### src/rtl/final_layer_scheduler.sv
// Time-multiplexed binarised final dense layer: one weight row per class,
// XNOR-popcount in CHUNK-bit slices, running arg-max with lowest-index tie-break.
module final_layer_scheduler #(
  parameter int NUM_INPUTS  = 196,
  parameter int NUM_CLASSES = 10,
  parameter int CHUNK       = 28
) (
  input  logic                  clock,
  input  logic                  reset,
  input  logic                  start,
  input  logic [NUM_INPUTS-1:0] data_in,
  output logic                  weight_rd_en,
  output logic [3:0]            weight_addr,
  input  logic [NUM_INPUTS-1:0] weight_row,
  output logic                  busy,
  output logic [3:0]            answer,
  output logic                  answer_valid,
  output logic [2:0]            dbg_state
);

  localparam int NUM_SLICES = NUM_INPUTS / CHUNK;
  localparam int CW = (NUM_SLICES > 1) ? $clog2(NUM_SLICES) : 1;
  localparam int AW = $clog2(NUM_INPUTS + 1);
  localparam int PW = $clog2(CHUNK + 1);

  if ((NUM_INPUTS % CHUNK) != 0 || NUM_CLASSES > 16 || NUM_CLASSES < 1) begin : g_bad_params
    $error("final_layer_scheduler: NUM_INPUTS must be a multiple of CHUNK and NUM_CLASSES in 1..16");
  end

  // Handshake: start is a single-cycle request honoured only when busy is low;
  // weight_row must carry row weight_addr in the cycle after weight_rd_en is high.

  typedef enum logic [2:0] {
    S_IDLE  = 3'd0,
    S_FETCH = 3'd1,
    S_LOAD  = 3'd2,
    S_ACCUM = 3'd3,
    S_CMP   = 3'd4,
    S_DONE  = 3'd5
  } state_t;

  state_t state, state_n;

  logic [NUM_INPUTS-1:0] act;
  logic [NUM_INPUTS-1:0] row;
  logic [3:0]            k;
  logic [CW-1:0]         c;
  logic [AW-1:0]         acc;
  logic [AW-1:0]         best_score;
  logic [3:0]            best_idx;
  logic [3:0]            addr_q;
  logic [3:0]            answer_q;

  logic                  last_slice;
  logic                  last_class;
  logic                  better;
  logic [CHUNK-1:0]      match;
  logic [PW-1:0]         slice_pc;

  function automatic logic [PW-1:0] popcount(input logic [CHUNK-1:0] v);
    logic [PW-1:0] s;
    s = '0;
    for (int i = 0; i < CHUNK; i++) s = s + PW'(v[i]);
    return s;
  endfunction

  assign last_slice = (c == CW'(NUM_SLICES - 1));
  assign last_class = (k == 4'(NUM_CLASSES - 1));
  assign better     = (k == 4'd0) || (acc > best_score);
  assign match      = ~(act[c*CHUNK +: CHUNK] ^ row[c*CHUNK +: CHUNK]);
  assign slice_pc   = popcount(match);

  always_ff @(posedge clock) begin
    if (reset) state <= S_IDLE;
    else       state <= state_n;
  end

  always_comb begin
    state_n = state;
    case (state)
      S_IDLE:  if (start) state_n = S_FETCH;
      S_FETCH: state_n = S_LOAD;
      S_LOAD:  state_n = S_ACCUM;
      S_ACCUM: if (last_slice) state_n = S_CMP;
      S_CMP:   state_n = last_class ? S_DONE : S_FETCH;
      S_DONE:  state_n = S_IDLE;
      default: state_n = S_IDLE;
    endcase
  end

  always_comb begin
    weight_rd_en = (state == S_FETCH);
    busy         = (state != S_IDLE);
    answer_valid = (state == S_DONE);
    weight_addr  = addr_q;
    answer       = answer_q;
    dbg_state    = state;
  end

  // Wide operand registers carry no reset; they are always loaded before use.
  always_ff @(posedge clock) begin
    if (state == S_IDLE && start) act <= data_in;
    if (state == S_LOAD)          row <= weight_row;
  end

  always_ff @(posedge clock) begin
    if (reset) begin
      k          <= '0;
      c          <= '0;
      acc        <= '0;
      best_score <= '0;
      best_idx   <= '0;
      addr_q     <= '0;
      answer_q   <= '0;
    end else begin
      case (state)
        S_IDLE: begin
          if (start) begin
            k          <= '0;
            best_score <= '0;
            best_idx   <= '0;
            addr_q     <= '0;
          end
        end
        S_LOAD: begin
          acc <= '0;
          c   <= '0;
        end
        S_ACCUM: begin
          acc <= acc + AW'(slice_pc);
          if (!last_slice) c <= c + CW'(1);
        end
        S_CMP: begin
          if (better) begin
            best_score <= acc;
            best_idx   <= k;
          end
          if (last_class) begin
            answer_q <= better ? k : best_idx;
          end else begin
            k      <= k + 4'd1;
            addr_q <= k + 4'd1;
          end
        end
        default: ;
      endcase
    end
  end

endmodule

### config.mk
export PLATFORM = ihp-sg13g2
export DESIGN_NAME = final_layer_scheduler
export DESIGN_NICKNAME = d
export VERILOG_FILES = /design/src/rtl/final_layer_scheduler.sv
export SDC_FILE = /design/constraint.sdc
export NUM_CORES = 1
export LEC_CHECK = 0
export BUFFER_PORTS_ARGS = -buffer_cell sg13g2_buf_2
export CAP_MARGIN = 20
export CORE_AREA = 18 18 227 437
export CTS_BUF_LIST = sg13g2_buf_8
export DETAILED_ROUTE_END_ITERATION = 10
export DIE_AREA = 0 0 245 455
export GPL_ROUTABILITY_DRIVEN = 0
export PLACE_DENSITY_LB_ADDON = 0.12
export SYNTH_ARGS = -nofsm -noshare
export SYNTH_HDL_FRONTEND = slang
export SYNTH_SLANG_ARGS = --single-unit
### constraint.sdc
create_clock -name clock -period 3.75 [get_ports clock]
set_input_delay 0.5625 -clock clock [delete_from_list [all_inputs] [get_ports clock]]
set_output_delay 0.5625 -clock clock [all_outputs]
set_load 0.1 [all_outputs]
==> results of run 1 <==
## power by group through the flow
| stage | clock, mW | sequential, mW | combinational [mW] |
|---|---|---|---|
| finish | 2.42 | 7.89 | 8.62 |
| global placement | 0 | 7.93 | 8.13 |
| floorplan | 0 | 7.79 | 7.14 |
| global route | 2.63 | 7.98 | 9.41 |
| detailed placement | 0 | 7.96 | 8.41 |
| CTS | 2.45 | 7.90 | 8.43 |
## final timing paths
path,endpoint,slack [ns],depth (start not counted)
worst min-delay path,best_idx[1],0.30,2
worst max register to register,acc[7],0.25,21
worst max-delay path,acc[7],0.25,21
worst min register to register,best_idx[1],0.30,2
## per-layer routing
layer,vias to the layer above,share of wire,track usage
Metal1,7815,-,-
Metal2,6630,0.52,0.248
Metal3,286,0.45,0.161
Metal4,2,0.027,0.00220
Metal5,-,0.000058,0
## critical path: cells and delay by family (launching register included)
kind,cells,cell delay [ns]
AOI/OAI and AO/OA,2,0.32
xor gates and xnor gates,6,0.96
buffers and inverters,4,0.58
muxes,3,0.54
and+or+nand+nor,6,0.72
DFF,1,0.25
## synthesized netlist by cell type (2+ instances only)
cell and n:
a21o_1 16, a21oi_1 52, a21oi_2 3, a221oi_1 28
a22oi_1 35, and2_1 21, and3_1 5, buf_1 83
buf_16 4, buf_2 13, buf_4 12, buf_8 12
dfrbpq_1 426, inv_1 29, inv_2 2, inv_4 2
mux2_1 437, mux4_1 45, nand2_1 65, nand2_2 2
nand2b_1 10, nand3_1 31, nand4_1 9, nor2_1 61
nor2b_1 24, nor2b_2 2, nor3_1 19, nor3_2 3
nor4_1 5, nor4_2 2, o21ai_1 57, or2_1 13
or3_1 4, xnor2_1 88, xor2_1 63
## timing repair
| action | in CTS | in global routing |
|---|---|---|
| pin swaps | 0 | 8 |
| setup buffers | 0 | 8 |
| hold endpoints to repair | 0 | 0 |
| setup endpoints to repair | 3 | 7 |
| gates resized for setup | 2 | 9 |
## area by class of cell
type | count | area share
multi-input combinational | 1102 | 0.346
timing repair buffer | 563 | 0.107
clock inverter | 2 | 0.000347
inverter | 33 | 0.00413
tie | 426 | 0.0658
clock buffer | 65 | 0.0326
sequential | 426 | 0.444
## kinds of logic (layout without fill, tap and decap cells)
group | Yosys count | after routing | synth area share
XOR/XNOR | 151 | 151 | 0.0566
AND/OR/NAND/NOR | 278 | 278 | 0.0624
multiplexers | 482 | 482 | 0.249
buffers and inverters | 157 | 663 | 0.0401
flip-flops | 426 | 426 | 0.539
other | 1 | 426 | 0.000188
AO/OA/AOI/OAI | 191 | 191 | 0.0522
## registers in the layout, summed over array words and instances, names as in the netlist
name	cells
act	196
row	196
acc	8
best_score	8
answer	4
best_idx	4
weight_addr	4
c	3
dbg_state	3
## cell usage in the layout (no fill, tap or decap), types with 3 or more instances in the layout
cell and instances:
or2_1 13, nor2b_1 24, buf_2 431, a21oi_1 52, inv_1 30, xor2_1 63
nand2_1 65, dfrbpq_1 425, a221oi_1 28, a21o_1 16, or3_1 4, nor4_1 5
a21oi_2 3, nand2b_1 10, and3_1 5, a22oi_1 35, inv_4 3, nor2_1 61
buf_4 11, nand3_1 31, mux4_1 45, buf_8 69, o21ai_1 57, nor3_1 19
nor3_2 3, tiehi 426, xnor2_1 88, nand4_1 9, and2_1 21, buf_1 117
mux2_1 437
## through the flow
stage	hold WS [ns]	std cells	TNS, ns	worst slack, ns	utilization
5_1_grt	0.317	2617	0	0.00611	0.543
3_5_place_dp	0.295	2542	-0.122	-0.0670	0.523
4_1_cts	0.304	2609	0	0.00472	0.541
3_3_place_gp	0.284	2542	0	0.106	0.523
2_1_floorplan	0.274	2111	0	0.802	-
6_report	0.303	2617	0	0.250	0.543
==> impl_metrics.prom, run 1 <==
# TYPE chip_impl_metric gauge
chip_impl_metric{name="initial_core_util",unit=""} 0.447
chip_impl_metric{name="cell_row_count",unit=""} 110
chip_impl_metric{name="drt-total-wl",unit="um"} 86900
chip_impl_metric{name="grt_antenna_before_repair",unit=""} 0
chip_impl_metric{name="h_tree_lvls",unit=""} 3
chip_impl_metric{name="drv_fanout",unit=""} 0
chip_impl_info{name="worst_hold_path_class",value="register to register"} 1
chip_impl_metric{name="timing.final.hold_violations",unit=""} 0
chip_impl_metric{name="areaGrowthSynthToFinish",unit="%"} 21.4
chip_impl_info{name="clock_tree.root_cell",value="buf_8"} 1
chip_impl_metric{name="cts_buffer_depth",unit=""} 3
chip_impl_metric{name="antenna-diode-count",unit=""} 0
chip_impl_metric{name="intPower",unit="mW"} 12.8
chip_impl_metric{name="fp.dieH",unit="um"} 455
chip_impl_metric{name="fin_nets",unit=""} 3010
chip_impl_metric{name="grt_overflow_total",unit=""} 0
chip_impl_metric{name="design_area",unit="um^2"} 47000
chip_impl_metric{name="syn_area_per_cell",unit="um^2"} 23.0
chip_impl_metric{name="cts_hold_buffers",unit=""} 0
chip_impl_metric{name="routed_metal3_length",unit="um"} 39100
chip_impl_info{name="slowest_stage",value="dfrbpq_2"} 1
chip_impl_metric{name="taps",unit=""} 0
chip_impl_info{name="timing.critical_path.cells",value="buf_2 > buf_4 > mux2_1 > mux4_1 > xnor2_1 > xnor2_1 > xnor2_1 > nor2_1 > nand3_1 > nand4_1 > xnor2_1 > buf_4 > mux2_1 > nor2_1 > xor2_1 > xnor2_1 > a21oi_2 > buf_2 > a221oi_1 > or3_1 > nand3_1"} 1
chip_impl_metric{name="die_x",unit="um"} 245
chip_impl_metric{name="cp_data_required_time",unit="ns"} 3.96
chip_impl_metric{name="layout-drive-gt1-share",unit=""} 0.203
chip_impl_metric{name="total_power",unit="mW"} 18.9
chip_impl_metric{name="cts.sinks",unit=""} 426
chip_impl_info{name="hp-start",value="best_idx[1]"} 1
chip_impl_metric{name="crit_arrival",unit="ns"} 3.71
chip_impl_metric{name="setup_violations",unit=""} 0
chip_impl_metric{name="synth_cell_types",unit=""} 38
chip_impl_info{name="worst_setup_path_start_kind",value="register"} 1
chip_impl_info{name="worst_r2r_startpoint",value="c[1]"} 1
chip_impl_metric{name="cellPowerDensity",unit="nW/um^2"} 403
chip_impl_metric{name="wl_per_cell",unit="um"} 33.2
chip_impl_metric{name="postSynthCellCount",unit=""} 1686
chip_impl_metric{name="combPwrFrac",unit=""} 0.455
chip_impl_metric{name="power.clock.fraction",unit=""} 0.128
chip_impl_metric{name="clock_latency_reported_for_the_late_side_of_the_worst_skew_pair",unit="ns"} 0.33
chip_impl_metric{name="finalCriticalPeriod",unit="ns"} 3.50
chip_impl_metric{name="core_region_area",unit="um^2"} 86600
chip_impl_metric{name="postSynthRegisterBits",unit=""} 426
chip_impl_metric{name="register_area",unit="um^2"} 20900
chip_impl_info{name="synth_largest_area_cell",value="dfrbpq_1"} 1
chip_impl_metric{name="vdd_ir_drop_max",unit="uV"} 24000
chip_impl_info{name="path_common_cell",value="xnor2_1"} 1
chip_impl_metric{name="io_pins",unit=""} 409
chip_impl_metric{name="seqPwrFrac",unit=""} 0.417
chip_impl_metric{name="gr-usage-all-layers",unit=""} 0.100
chip_impl_metric{name="drt-metal2-wl",unit="um"} 45500
chip_impl_metric{name="grt_first_pass_wirelength",unit="um"} 125000
chip_impl_metric{name="dp_hpwl",unit="um"} 72600
chip_impl_info{name="leading_post_synthesis_cells_by_cell_area",value="dfrbpq_1 54%, mux2_1 20%, mux4_1 4.4%, xnor2_1 3.3%, xor2_1 2.4%"} 1
chip_impl_metric{name="achievable-frequency",unit="MHz"} 286
chip_impl_metric{name="final-max-slew-violation-count",unit=""} 0
chip_impl_metric{name="n_fill_cell",unit=""} 4731
chip_impl_metric{name="path_max_fanout",unit=""} 8
chip_impl_metric{name="postRouteAntennaNets",unit=""} 0
chip_impl_metric{name="maximum_number_of_pins_on_one_net_before_global_route_repair",unit=""} 9
chip_impl_metric{name="drv_cap",unit=""} 0
chip_impl_info{name="kind_of_end_point_of_the_critical_path",value="register"} 1
chip_impl_info{name="cts_tree",value="built"} 1
chip_impl_info{name="rsz0062_at_grt",value="no"} 1
chip_impl_metric{name="min_period_over_period",unit=""} 0.933
chip_impl_metric{name="synth.yosys.warnings",unit=""} 1
chip_impl_metric{name="post_synth_instance_area",unit="um^2"} 38700
chip_impl_metric{name="dr_wl_metal4",unit="um"} 2330
chip_impl_metric{name="area_share_of_the_largest_cell_type_after_synthesis",unit=""} 0.539
chip_impl_metric{name="multi_input_area",unit="um^2"} 16300
chip_impl_info{name="startpoint",value="c[1]"} 1
chip_impl_metric{name="crit_path_max_incr_delay",unit="ns"} 0.25
chip_impl_info{name="ys.flop_type",value="dfrbpq_1"} 1
chip_impl_metric{name="slew_at_the_pin_closest_to_its_max_slew_limit",unit="ns"} 0.545
chip_impl_metric{name="grt_pass1_vias",unit=""} 15900
chip_impl_metric{name="switching_share",unit=""} 0.325
chip_impl_metric{name="dr.first_iter.drc_count",unit=""} 707
chip_impl_info{name="worstSetupPathType",value="register to register"} 1
chip_impl_metric{name="power.net_switching",unit="mW"} 6.15
chip_impl_metric{name="skew",unit="ns"} 0.00877
chip_impl_metric{name="detailed_route_drc_error_count",unit=""} 0
chip_impl_metric{name="clk_pin_slew",unit="ns"} 0.04
chip_impl_metric{name="clock_buffers_created_by_tritoncts",unit=""} 63
chip_impl_metric{name="slew_headroom",unit=""} 0.782
chip_impl_metric{name="detail_route.first_pass.iterations",unit=""} 5
chip_impl_metric{name="leakage",unit="nW"} 2750
chip_impl_metric{name="detailed_place.area",unit="um^2"} 45300
chip_impl_metric{name="port_buffers",unit=""} 408
chip_impl_metric{name="floorplan.die_area",unit="um^2"} 111000
chip_impl_info{name="status",value="completed"} 1
chip_impl_metric{name="viasPerCell",unit=""} 5.63
chip_impl_metric{name="route.vias.total",unit=""} 14700
chip_impl_metric{name="ys_seq_area_frac",unit=""} 0.539
Note: power is estimated with default switching activity, not from simulation.
==> run 2: changes to the inputs <==
Settings changed: BUFFER_PORTS_ARGS -buffer_cell sg13g2_buf_2 to -buffer_cell sg13g2_buf_1.
Clock period 3.75 ns to 4 ns, I/O delays scaled along.
==> run 2 against run 1 <==
Sequential power decreased by 6.5%. Combinational power decreased by 7.7%. Wire length decreased by 1.3%. Global-route usage about the same. Clock-buffer cell count unchanged. Via count decreased by 0.85%. First-iteration DRC count decreased by 5.4%. Core utilization decreased by 1.0 points. Worst setup slack improved by 0.075 ns. Sequential share of layout area increased by 0.87 points. Die area unchanged. Largest cell class unchanged.
==> impl_metrics.prom, run 2 (synthesis results as in run 1) <==
# TYPE chip_impl_metric gauge
chip_impl_info{name="status",value="completed"} 1
chip_impl_info{name="rr_endpoint",value="acc[5]"} 1
chip_impl_metric{name="worst_reg2reg_path_length_in_cells",unit=""} 22
chip_impl_metric{name="n_fill_cell",unit=""} 4727
chip_impl_metric{name="maximum_number_of_pins_on_one_net_before_global_route_repair",unit=""} 9
chip_impl_metric{name="ff2ff_setup_slack",unit="ns"} 0.33
chip_impl_info{name="cts_tree",value="built"} 1
chip_impl_metric{name="slew_at_the_pin_closest_to_its_max_slew_limit",unit="ns"} 0.678
chip_impl_metric{name="initial_core_util",unit=""} 0.447
chip_impl_metric{name="port_buffers",unit=""} 408
chip_impl_metric{name="register_area",unit="um^2"} 20900
chip_impl_metric{name="clock_latency_reported_for_the_late_side_of_the_worst_skew_pair",unit="ns"} 0.33
chip_impl_metric{name="fp.dieH",unit="um"} 455
chip_impl_info{name="kind_of_end_point_of_the_critical_path",value="register"} 1
chip_impl_metric{name="detailed_route_drc_error_count",unit=""} 0
chip_impl_info{name="worst_setup_path_start_kind",value="register"} 1
chip_impl_metric{name="grt_antenna_before_repair",unit=""} 0
chip_impl_metric{name="drv_cap",unit=""} 0
chip_impl_metric{name="route.vias.total",unit=""} 14600
chip_impl_metric{name="die_x",unit="um"} 245
chip_impl_metric{name="antenna-diode-count",unit=""} 0
chip_impl_metric{name="skew",unit="ns"} 0.0112
chip_impl_info{name="cp-endpoint",value="acc[5]"} 1
chip_impl_metric{name="vdd_ir_drop_max",unit="uV"} 18400
chip_impl_metric{name="fin_nets",unit=""} 3002
chip_impl_metric{name="min_period_over_period",unit=""} 0.919
chip_impl_metric{name="grt_first_pass_wirelength",unit="um"} 125000
chip_impl_metric{name="detail_route.first_pass.iterations",unit=""} 4
chip_impl_metric{name="floorplan.die_area",unit="um^2"} 111000
chip_impl_metric{name="gr-usage-all-layers",unit=""} 0.100
chip_impl_metric{name="wl_per_cell",unit="um"} 32.9
chip_impl_info{name="biggestRegsByFlops",value="act: 196 flops, row: 196 flops"} 1
chip_impl_metric{name="timing.final.hold_violations",unit=""} 0
chip_impl_info{name="layout.cells.most_common_list",value="536 x buf_1, 437 x mux2_1, 426 x tiehi"} 1
chip_impl_metric{name="io_pins",unit=""} 409
chip_impl_metric{name="crit_arrival",unit="ns"} 3.87
chip_impl_info{name="clock_tree.root_cell",value="buf_8"} 1
chip_impl_metric{name="taps",unit=""} 0
chip_impl_info{name="worstSetupPathType",value="register to register"} 1
chip_impl_metric{name="totalNegativeSetupSlack",unit="ns"} 0
chip_impl_metric{name="multi_input_area",unit="um^2"} 16300
chip_impl_metric{name="achievable-frequency",unit="MHz"} 272
chip_impl_info{name="most_common_cell_after_layout_fill_and_taps_aside",value="buf_1"} 1
chip_impl_metric{name="dp_hpwl",unit="um"} 71800
chip_impl_metric{name="drv_fanout",unit=""} 0
chip_impl_metric{name="path_max_fanout",unit=""} 8
chip_impl_metric{name="areaGrowthSynthToFinish",unit="%"} 19.1
chip_impl_info{name="rsz0062_at_grt",value="no"} 1
chip_impl_metric{name="leakage",unit="nW"} 2780
chip_impl_metric{name="cell_row_count",unit=""} 110
chip_impl_metric{name="dr.first_iter.drc_count",unit=""} 669
chip_impl_metric{name="cts_buffer_depth",unit=""} 3
chip_impl_info{name="startpoint",value="c[0]"} 1
chip_impl_info{name="worst_hold_path_class",value="register to register"} 1
chip_impl_metric{name="h_tree_lvls",unit=""} 3
chip_impl_metric{name="drt-total-wl",unit="um"} 85800
chip_impl_metric{name="cellPowerDensity",unit="nW/um^2"} 382
chip_impl_metric{name="layout-drive-gt1-share",unit=""} 0.0399
chip_impl_metric{name="post-route-util",unit=""} 0.532
chip_impl_metric{name="final-max-slew-violation-count",unit=""} 0
chip_impl_metric{name="postRouteAntennaNets",unit=""} 0
chip_impl_metric{name="grt_overflow_total",unit=""} 0
chip_impl_metric{name="core_region_area",unit="um^2"} 86600
chip_impl_info{name="worst_r2r_startpoint",value="c[0]"} 1
chip_impl_metric{name="cts.sinks",unit=""} 426
chip_impl_metric{name="clock_buffers_created_by_tritoncts",unit=""} 63
chip_impl_metric{name="clk_pin_slew",unit="ns"} 0.03
chip_impl_metric{name="setup_violations",unit=""} 0
chip_impl_metric{name="grt_pass1_vias",unit=""} 15800
chip_impl_metric{name="viasPerCell",unit=""} 5.60
chip_impl_metric{name="slew_headroom",unit=""} 0.729
chip_impl_metric{name="finalCriticalPeriod",unit="ns"} 3.67
chip_impl_metric{name="cp_data_required_time",unit="ns"} 4.20
chip_impl_metric{name="number_of_cells_on_the_worst_hold_path",unit=""} 2
-- run 2: changes by cell type in the layout (fill, tap and decap cells not counted), sizes merged --
cell	before	now
buf	628	620
-- run 2: repair_timing --
| action | 4_1_cts | 5_1_grt |
|---|---|---|
| setup buffers | 0 | 6 |
| hold buffers | 0 | 0 |
| setup endpoints to repair | 0 | 5 |
| gates resized for setup | 0 | 9 |
-- run 2: area by class of cell --
type | instances | share of cell area
multi-input cells | 1102 | 0.353
clock inverters | 2 | 0.000354
flip-flops and latches | 426 | 0.453
clock buffers | 65 | 0.0333
tie cells | 426 | 0.0671
repair buffers | 555 | 0.0892
inverters | 33 | 0.00421
-- run 2: worst max-delay path, cell delays in order (launching register included) --
cell	delay (ns)
dfrbpq_2	0.24
buf_4	0.15
buf_2	0.18
buf_4	0.18
mux4_1	0.24
xor2_1	0.14
nor2_1	0.09
nor2_1	0.13
xor2_1	0.22
or2_1	0.13
a21o_1	0.07
nand4_1	0.14
xnor2_1	0.19
buf_2	0.18
mux2_1	0.19
nor4_2	0.20
or2_1	0.13
nand3_1	0.12
a21oi_2	0.15
o21ai_1	0.12
a22oi_1	0.16
a21o_1	0.14
nand3_1	0.08
-- run 2: worst min path at each step --
stage	slack [ns]	endpoint	from
6_report	0.30	best_score[0]	best_score[0]
5_1_grt	0.32	best_score[0]	best_score[0]
4_1_cts	0.30	best_score[3]	best_score[3]
3_5_place_dp	0.29	best_score[3]	best_score[3]
3_3_place_gp	0.28	best_score[5]	best_score[5]
2_1_floorplan	0.27	best_score[3]	best_score[3]
-- run 2: layer usage --
metal	global-route usage	up-vias	wire length (um)
Metal3	0.159	221	38500
Metal5	0	-	0
Metal4	0.000965	0	1610
Metal1	-	7818	-
Metal2	0.251	6569	45700
-- run 2: through the flow --
step / total power, mW / hold WS [ns] / cells / area (um^2) / setup WS [ns]
final: 17.6 / 0.301 / 2609 / 46100 / 0.325
after global routing: 18.6 / 0.319 / 2609 / 46100 / 0.000223
after global placement: 15.0 / 0.284 / 2536 / 44500 / 0.258
after floorplan: 14.0 / 0.274 / 2111 / 41800 / 1.05
after detailed placement: 15.2 / 0.290 / 2536 / 44500 / 0.171
after CTS: 17.4 / 0.301 / 2603 / 46000 / 0.153
-- run 2: report_power, final --
| group | total, mW | switching (mW) | internal, mW |
|---|---|---|---|
| logic | 7.96 | 4.33 | 3.63 |
| clock network | 2.27 | 1.07 | 1.20 |
| registers | 7.38 | 0.384 | 7.00 |
| total | 17.6 | 5.78 | 11.8 |
==> run 3: changes to the inputs <==
Settings changed: CAP_MARGIN 20 to not set, REMOVE_ABC_BUFFERS set to 1.
==> run 3 against run 2 <==
Die area stayed put. Core utilization barely moved. Sequential share of layout area is essentially flat. Register-to-register slack barely moved. Non-clock buffer count unchanged. Clock-buffer cell count stayed put. Worst setup slack got worse by 0.0016 ns. Hold slack got worse by 0.0024 ns. Clock power hardly changed. Flip-flop and latch count did not move. Global-route usage shrank 0.17 points. Highest routed layer unchanged.
==> impl_metrics.prom, run 3 (synthesis results as in run 1) <==
# TYPE chip_impl_metric gauge
chip_impl_metric{name="timing.final.hold_violations",unit=""} 0
chip_impl_metric{name="dp_hpwl",unit="um"} 70100
chip_impl_metric{name="slew_headroom",unit=""} 0.717
chip_impl_metric{name="drt-metal2-wl",unit="um"} 47100
chip_impl_metric{name="grt_first_pass_wirelength",unit="um"} 124000
chip_impl_metric{name="clock_latency_reported_for_the_late_side_of_the_worst_skew_pair",unit="ns"} 0.33
chip_impl_info{name="worst_hold_path_class",value="register to register"} 1
chip_impl_metric{name="antenna-diode-count",unit=""} 0
chip_impl_metric{name="number_of_cells_on_the_worst_hold_path",unit=""} 2
chip_impl_metric{name="drv_cap",unit=""} 0
chip_impl_metric{name="min_period_over_period",unit=""} 0.919
chip_impl_metric{name="wl_per_cell",unit="um"} 32.3
chip_impl_info{name="cts_tree",value="built"} 1
chip_impl_metric{name="cellPowerDensity",unit="nW/um^2"} 379
chip_impl_metric{name="cts_buffer_depth",unit=""} 3
chip_impl_metric{name="grt_overflow_total",unit=""} 0
chip_impl_metric{name="clock_buffers_created_by_tritoncts",unit=""} 63
chip_impl_metric{name="detailed_route_drc_error_count",unit=""} 0
chip_impl_metric{name="grt_antenna_before_repair",unit=""} 0
chip_impl_metric{name="totalNegativeSetupSlack",unit="ns"} 0
chip_impl_metric{name="dr_wl_metal4",unit="um"} 1400
chip_impl_metric{name="layout-drive-gt1-share",unit=""} 0.0422
chip_impl_info{name="worstSetupPathType",value="register to register"} 1
chip_impl_metric{name="clk_pin_slew",unit="ns"} 0.04
chip_impl_metric{name="cp_data_required_time",unit="ns"} 4.21
chip_impl_metric{name="leakage",unit="nW"} 2780
chip_impl_metric{name="fp.dieH",unit="um"} 455
chip_impl_metric{name="skew",unit="ns"} 0.0136
chip_impl_metric{name="areaGrowthSynthToFinish",unit="%"} 19.1
chip_impl_metric{name="vdd_ir_drop_max",unit="uV"} 22400
chip_impl_metric{name="crit_arrival",unit="ns"} 3.88
chip_impl_metric{name="final-instance-count-excl-fill",unit=""} 2608
chip_impl_metric{name="die_x",unit="um"} 245
chip_impl_metric{name="drv_fanout",unit=""} 0
chip_impl_info{name="hp-start",value="best_score[3]"} 1
chip_impl_metric{name="total_power",unit="mW"} 17.5
chip_impl_metric{name="grt_pass1_vias",unit=""} 16000
chip_impl_metric{name="maximum_number_of_pins_on_one_net_before_global_route_repair",unit=""} 9
chip_impl_info{name="worst_r2r_startpoint",value="c[1]"} 1
chip_impl_metric{name="final-max-slew-violation-count",unit=""} 0
chip_impl_metric{name="io_pins",unit=""} 409
chip_impl_info{name="status",value="completed"} 1
chip_impl_metric{name="setup_violations",unit=""} 0
chip_impl_metric{name="dpl.cell_count",unit=""} 2537
chip_impl_metric{name="postRouteAntennaNets",unit=""} 0
chip_impl_metric{name="slew_at_the_pin_closest_to_its_max_slew_limit",unit="ns"} 0.709
chip_impl_info{name="most_common_cell_after_layout_fill_and_taps_aside",value="buf_1"} 1
chip_impl_metric{name="achievable-frequency",unit="MHz"} 272
chip_impl_metric{name="final.setup.worst_slack",unit="ns"} 0.324
chip_impl_metric{name="drt-total-wl",unit="um"} 84300
chip_impl_metric{name="finalCriticalPeriod",unit="ns"} 3.68
chip_impl_metric{name="dr.first_iter.drc_count",unit=""} 676
chip_impl_metric{name="fin_nets",unit=""} 3002
chip_impl_metric{name="register_area",unit="um^2"} 20900
chip_impl_metric{name="preCtsSetupSlack",unit="ns"} 0.185
chip_impl_metric{name="path_max_fanout",unit=""} 8
chip_impl_info{name="layout.cells.most_common_list",value="530 x buf_1, 437 x mux2_1, 426 x dfrbpq_1, 426 x tiehi, 88 x xnor2_1"} 1
chip_impl_info{name="biggestRegsByFlops",value="act: 196 flops, row: 196 flops"} 1
chip_impl_metric{name="cell_row_count",unit=""} 110
chip_impl_metric{name="cts_hold_buffers",unit=""} 0
chip_impl_info{name="kind_of_end_point_of_the_critical_path",value="register"} 1
chip_impl_metric{name="gr-usage-all-layers",unit=""} 0.0986
chip_impl_metric{name="post_route_hold_slack",unit="ns"} 0.299
chip_impl_metric{name="detail_route.first_pass.iterations",unit=""} 5
chip_impl_metric{name="multi_input_area",unit="um^2"} 16300
chip_impl_metric{name="port_buffers",unit=""} 408
chip_impl_metric{name="core_region_area",unit="um^2"} 86600
chip_impl_metric{name="h_tree_lvls",unit=""} 3
chip_impl_metric{name="routed_metal3_length",unit="um"} 35800
chip_impl_metric{name="floorplan.die_area",unit="um^2"} 111000
chip_impl_metric{name="worst_reg2reg_path_length_in_cells",unit=""} 21
chip_impl_metric{name="route.vias.total",unit=""} 14600
chip_impl_metric{name="viasPerCell",unit=""} 5.61
chip_impl_info{name="hold-path-endpoint",value="best_score[3]"} 1
chip_impl_metric{name="ff2ff_setup_slack",unit="ns"} 0.32
chip_impl_info{name="rr_endpoint",value="acc[5]"} 1
chip_impl_metric{name="taps",unit=""} 0
chip_impl_metric{name="n_fill_cell",unit=""} 4730
chip_impl_info{name="clock_tree.root_cell",value="buf_8"} 1
chip_impl_info{name="worst_setup_path_start_kind",value="register"} 1
chip_impl_metric{name="cts.sinks",unit=""} 426
chip_impl_metric{name="initial_core_util",unit=""} 0.447
run 3: what timing repair did:
item | in CTS | in global routing
gates resized for setup | 0 | 5
setup buffers | 0 | 5
endpoints found under the setup margin | 0 | 5
run 3: worst max-delay path by stage:
stage	endpoint	cells past startpoint	start	slack, ns
floorplan	row[0]	3	dbg_state[1]	-3.69
global placement	acc[7]	20	c[0]	0.31
detailed placement	acc[7]	20	c[0]	0.19
CTS	acc[7]	20	c[0]	0.18
global route	acc[5]	20	c[2]	-0.002
finish	acc[5]	21	c[1]	0.32
run 3: area by class of cell:
class / count / share of cell area
flip-flops and latches: 426 / 0.453
multi-input cells: 1102 / 0.353
repair buffers: 555 / 0.0890
tie cells: 426 / 0.0671
clock buffers: 65 / 0.0333
inverters: 33 / 0.00421
clock inverters: 1 / 0.000394
run 3: worst max-delay path, stage by stage (launching register included):
cell	delay, ns
dfrbpq_1	0.27
buf_4	0.19
buf_2	0.17
mux2_1	0.19
mux4_1	0.20
xnor2_1	0.21
xnor2_1	0.19
xor2_1	0.21
or2_1	0.12
a21o_1	0.07
nand4_1	0.12
xnor2_1	0.18
buf_2	0.19
mux2_1	0.19
nor4_2	0.18
or2_1	0.12
nand3_1	0.12
a21oi_2	0.15
o21ai_1	0.11
a22oi_1	0.16
a21o_1	0.15
nand3_1	0.07
run 3: through the flow:
stage,cell area (um^2),utilization
6_report,46100,0.532
5_1_grt,46100,0.532
2_1_floorplan,40400,-
3_3_place_gp,44500,0.514
3_5_place_dp,44500,0.514
4_1_cts,46000,0.531
run 3: routing by layer:
layer   track usage  up-vias  share of wire
Metal1            -     7808              -
Metal2        0.256     6630           0.56
Metal3        0.149      196           0.42
Metal5            0        -              0
Metal4      0.00116        0          0.017
run 3: report_power, final:
part           switching [mW]  internal [mW]  total (mW)
Sequential              0.407           7.00        7.41
Clock                    1.08           1.20        2.28
Combinational            4.21           3.59        7.80
Total                    5.69           11.8        17.5
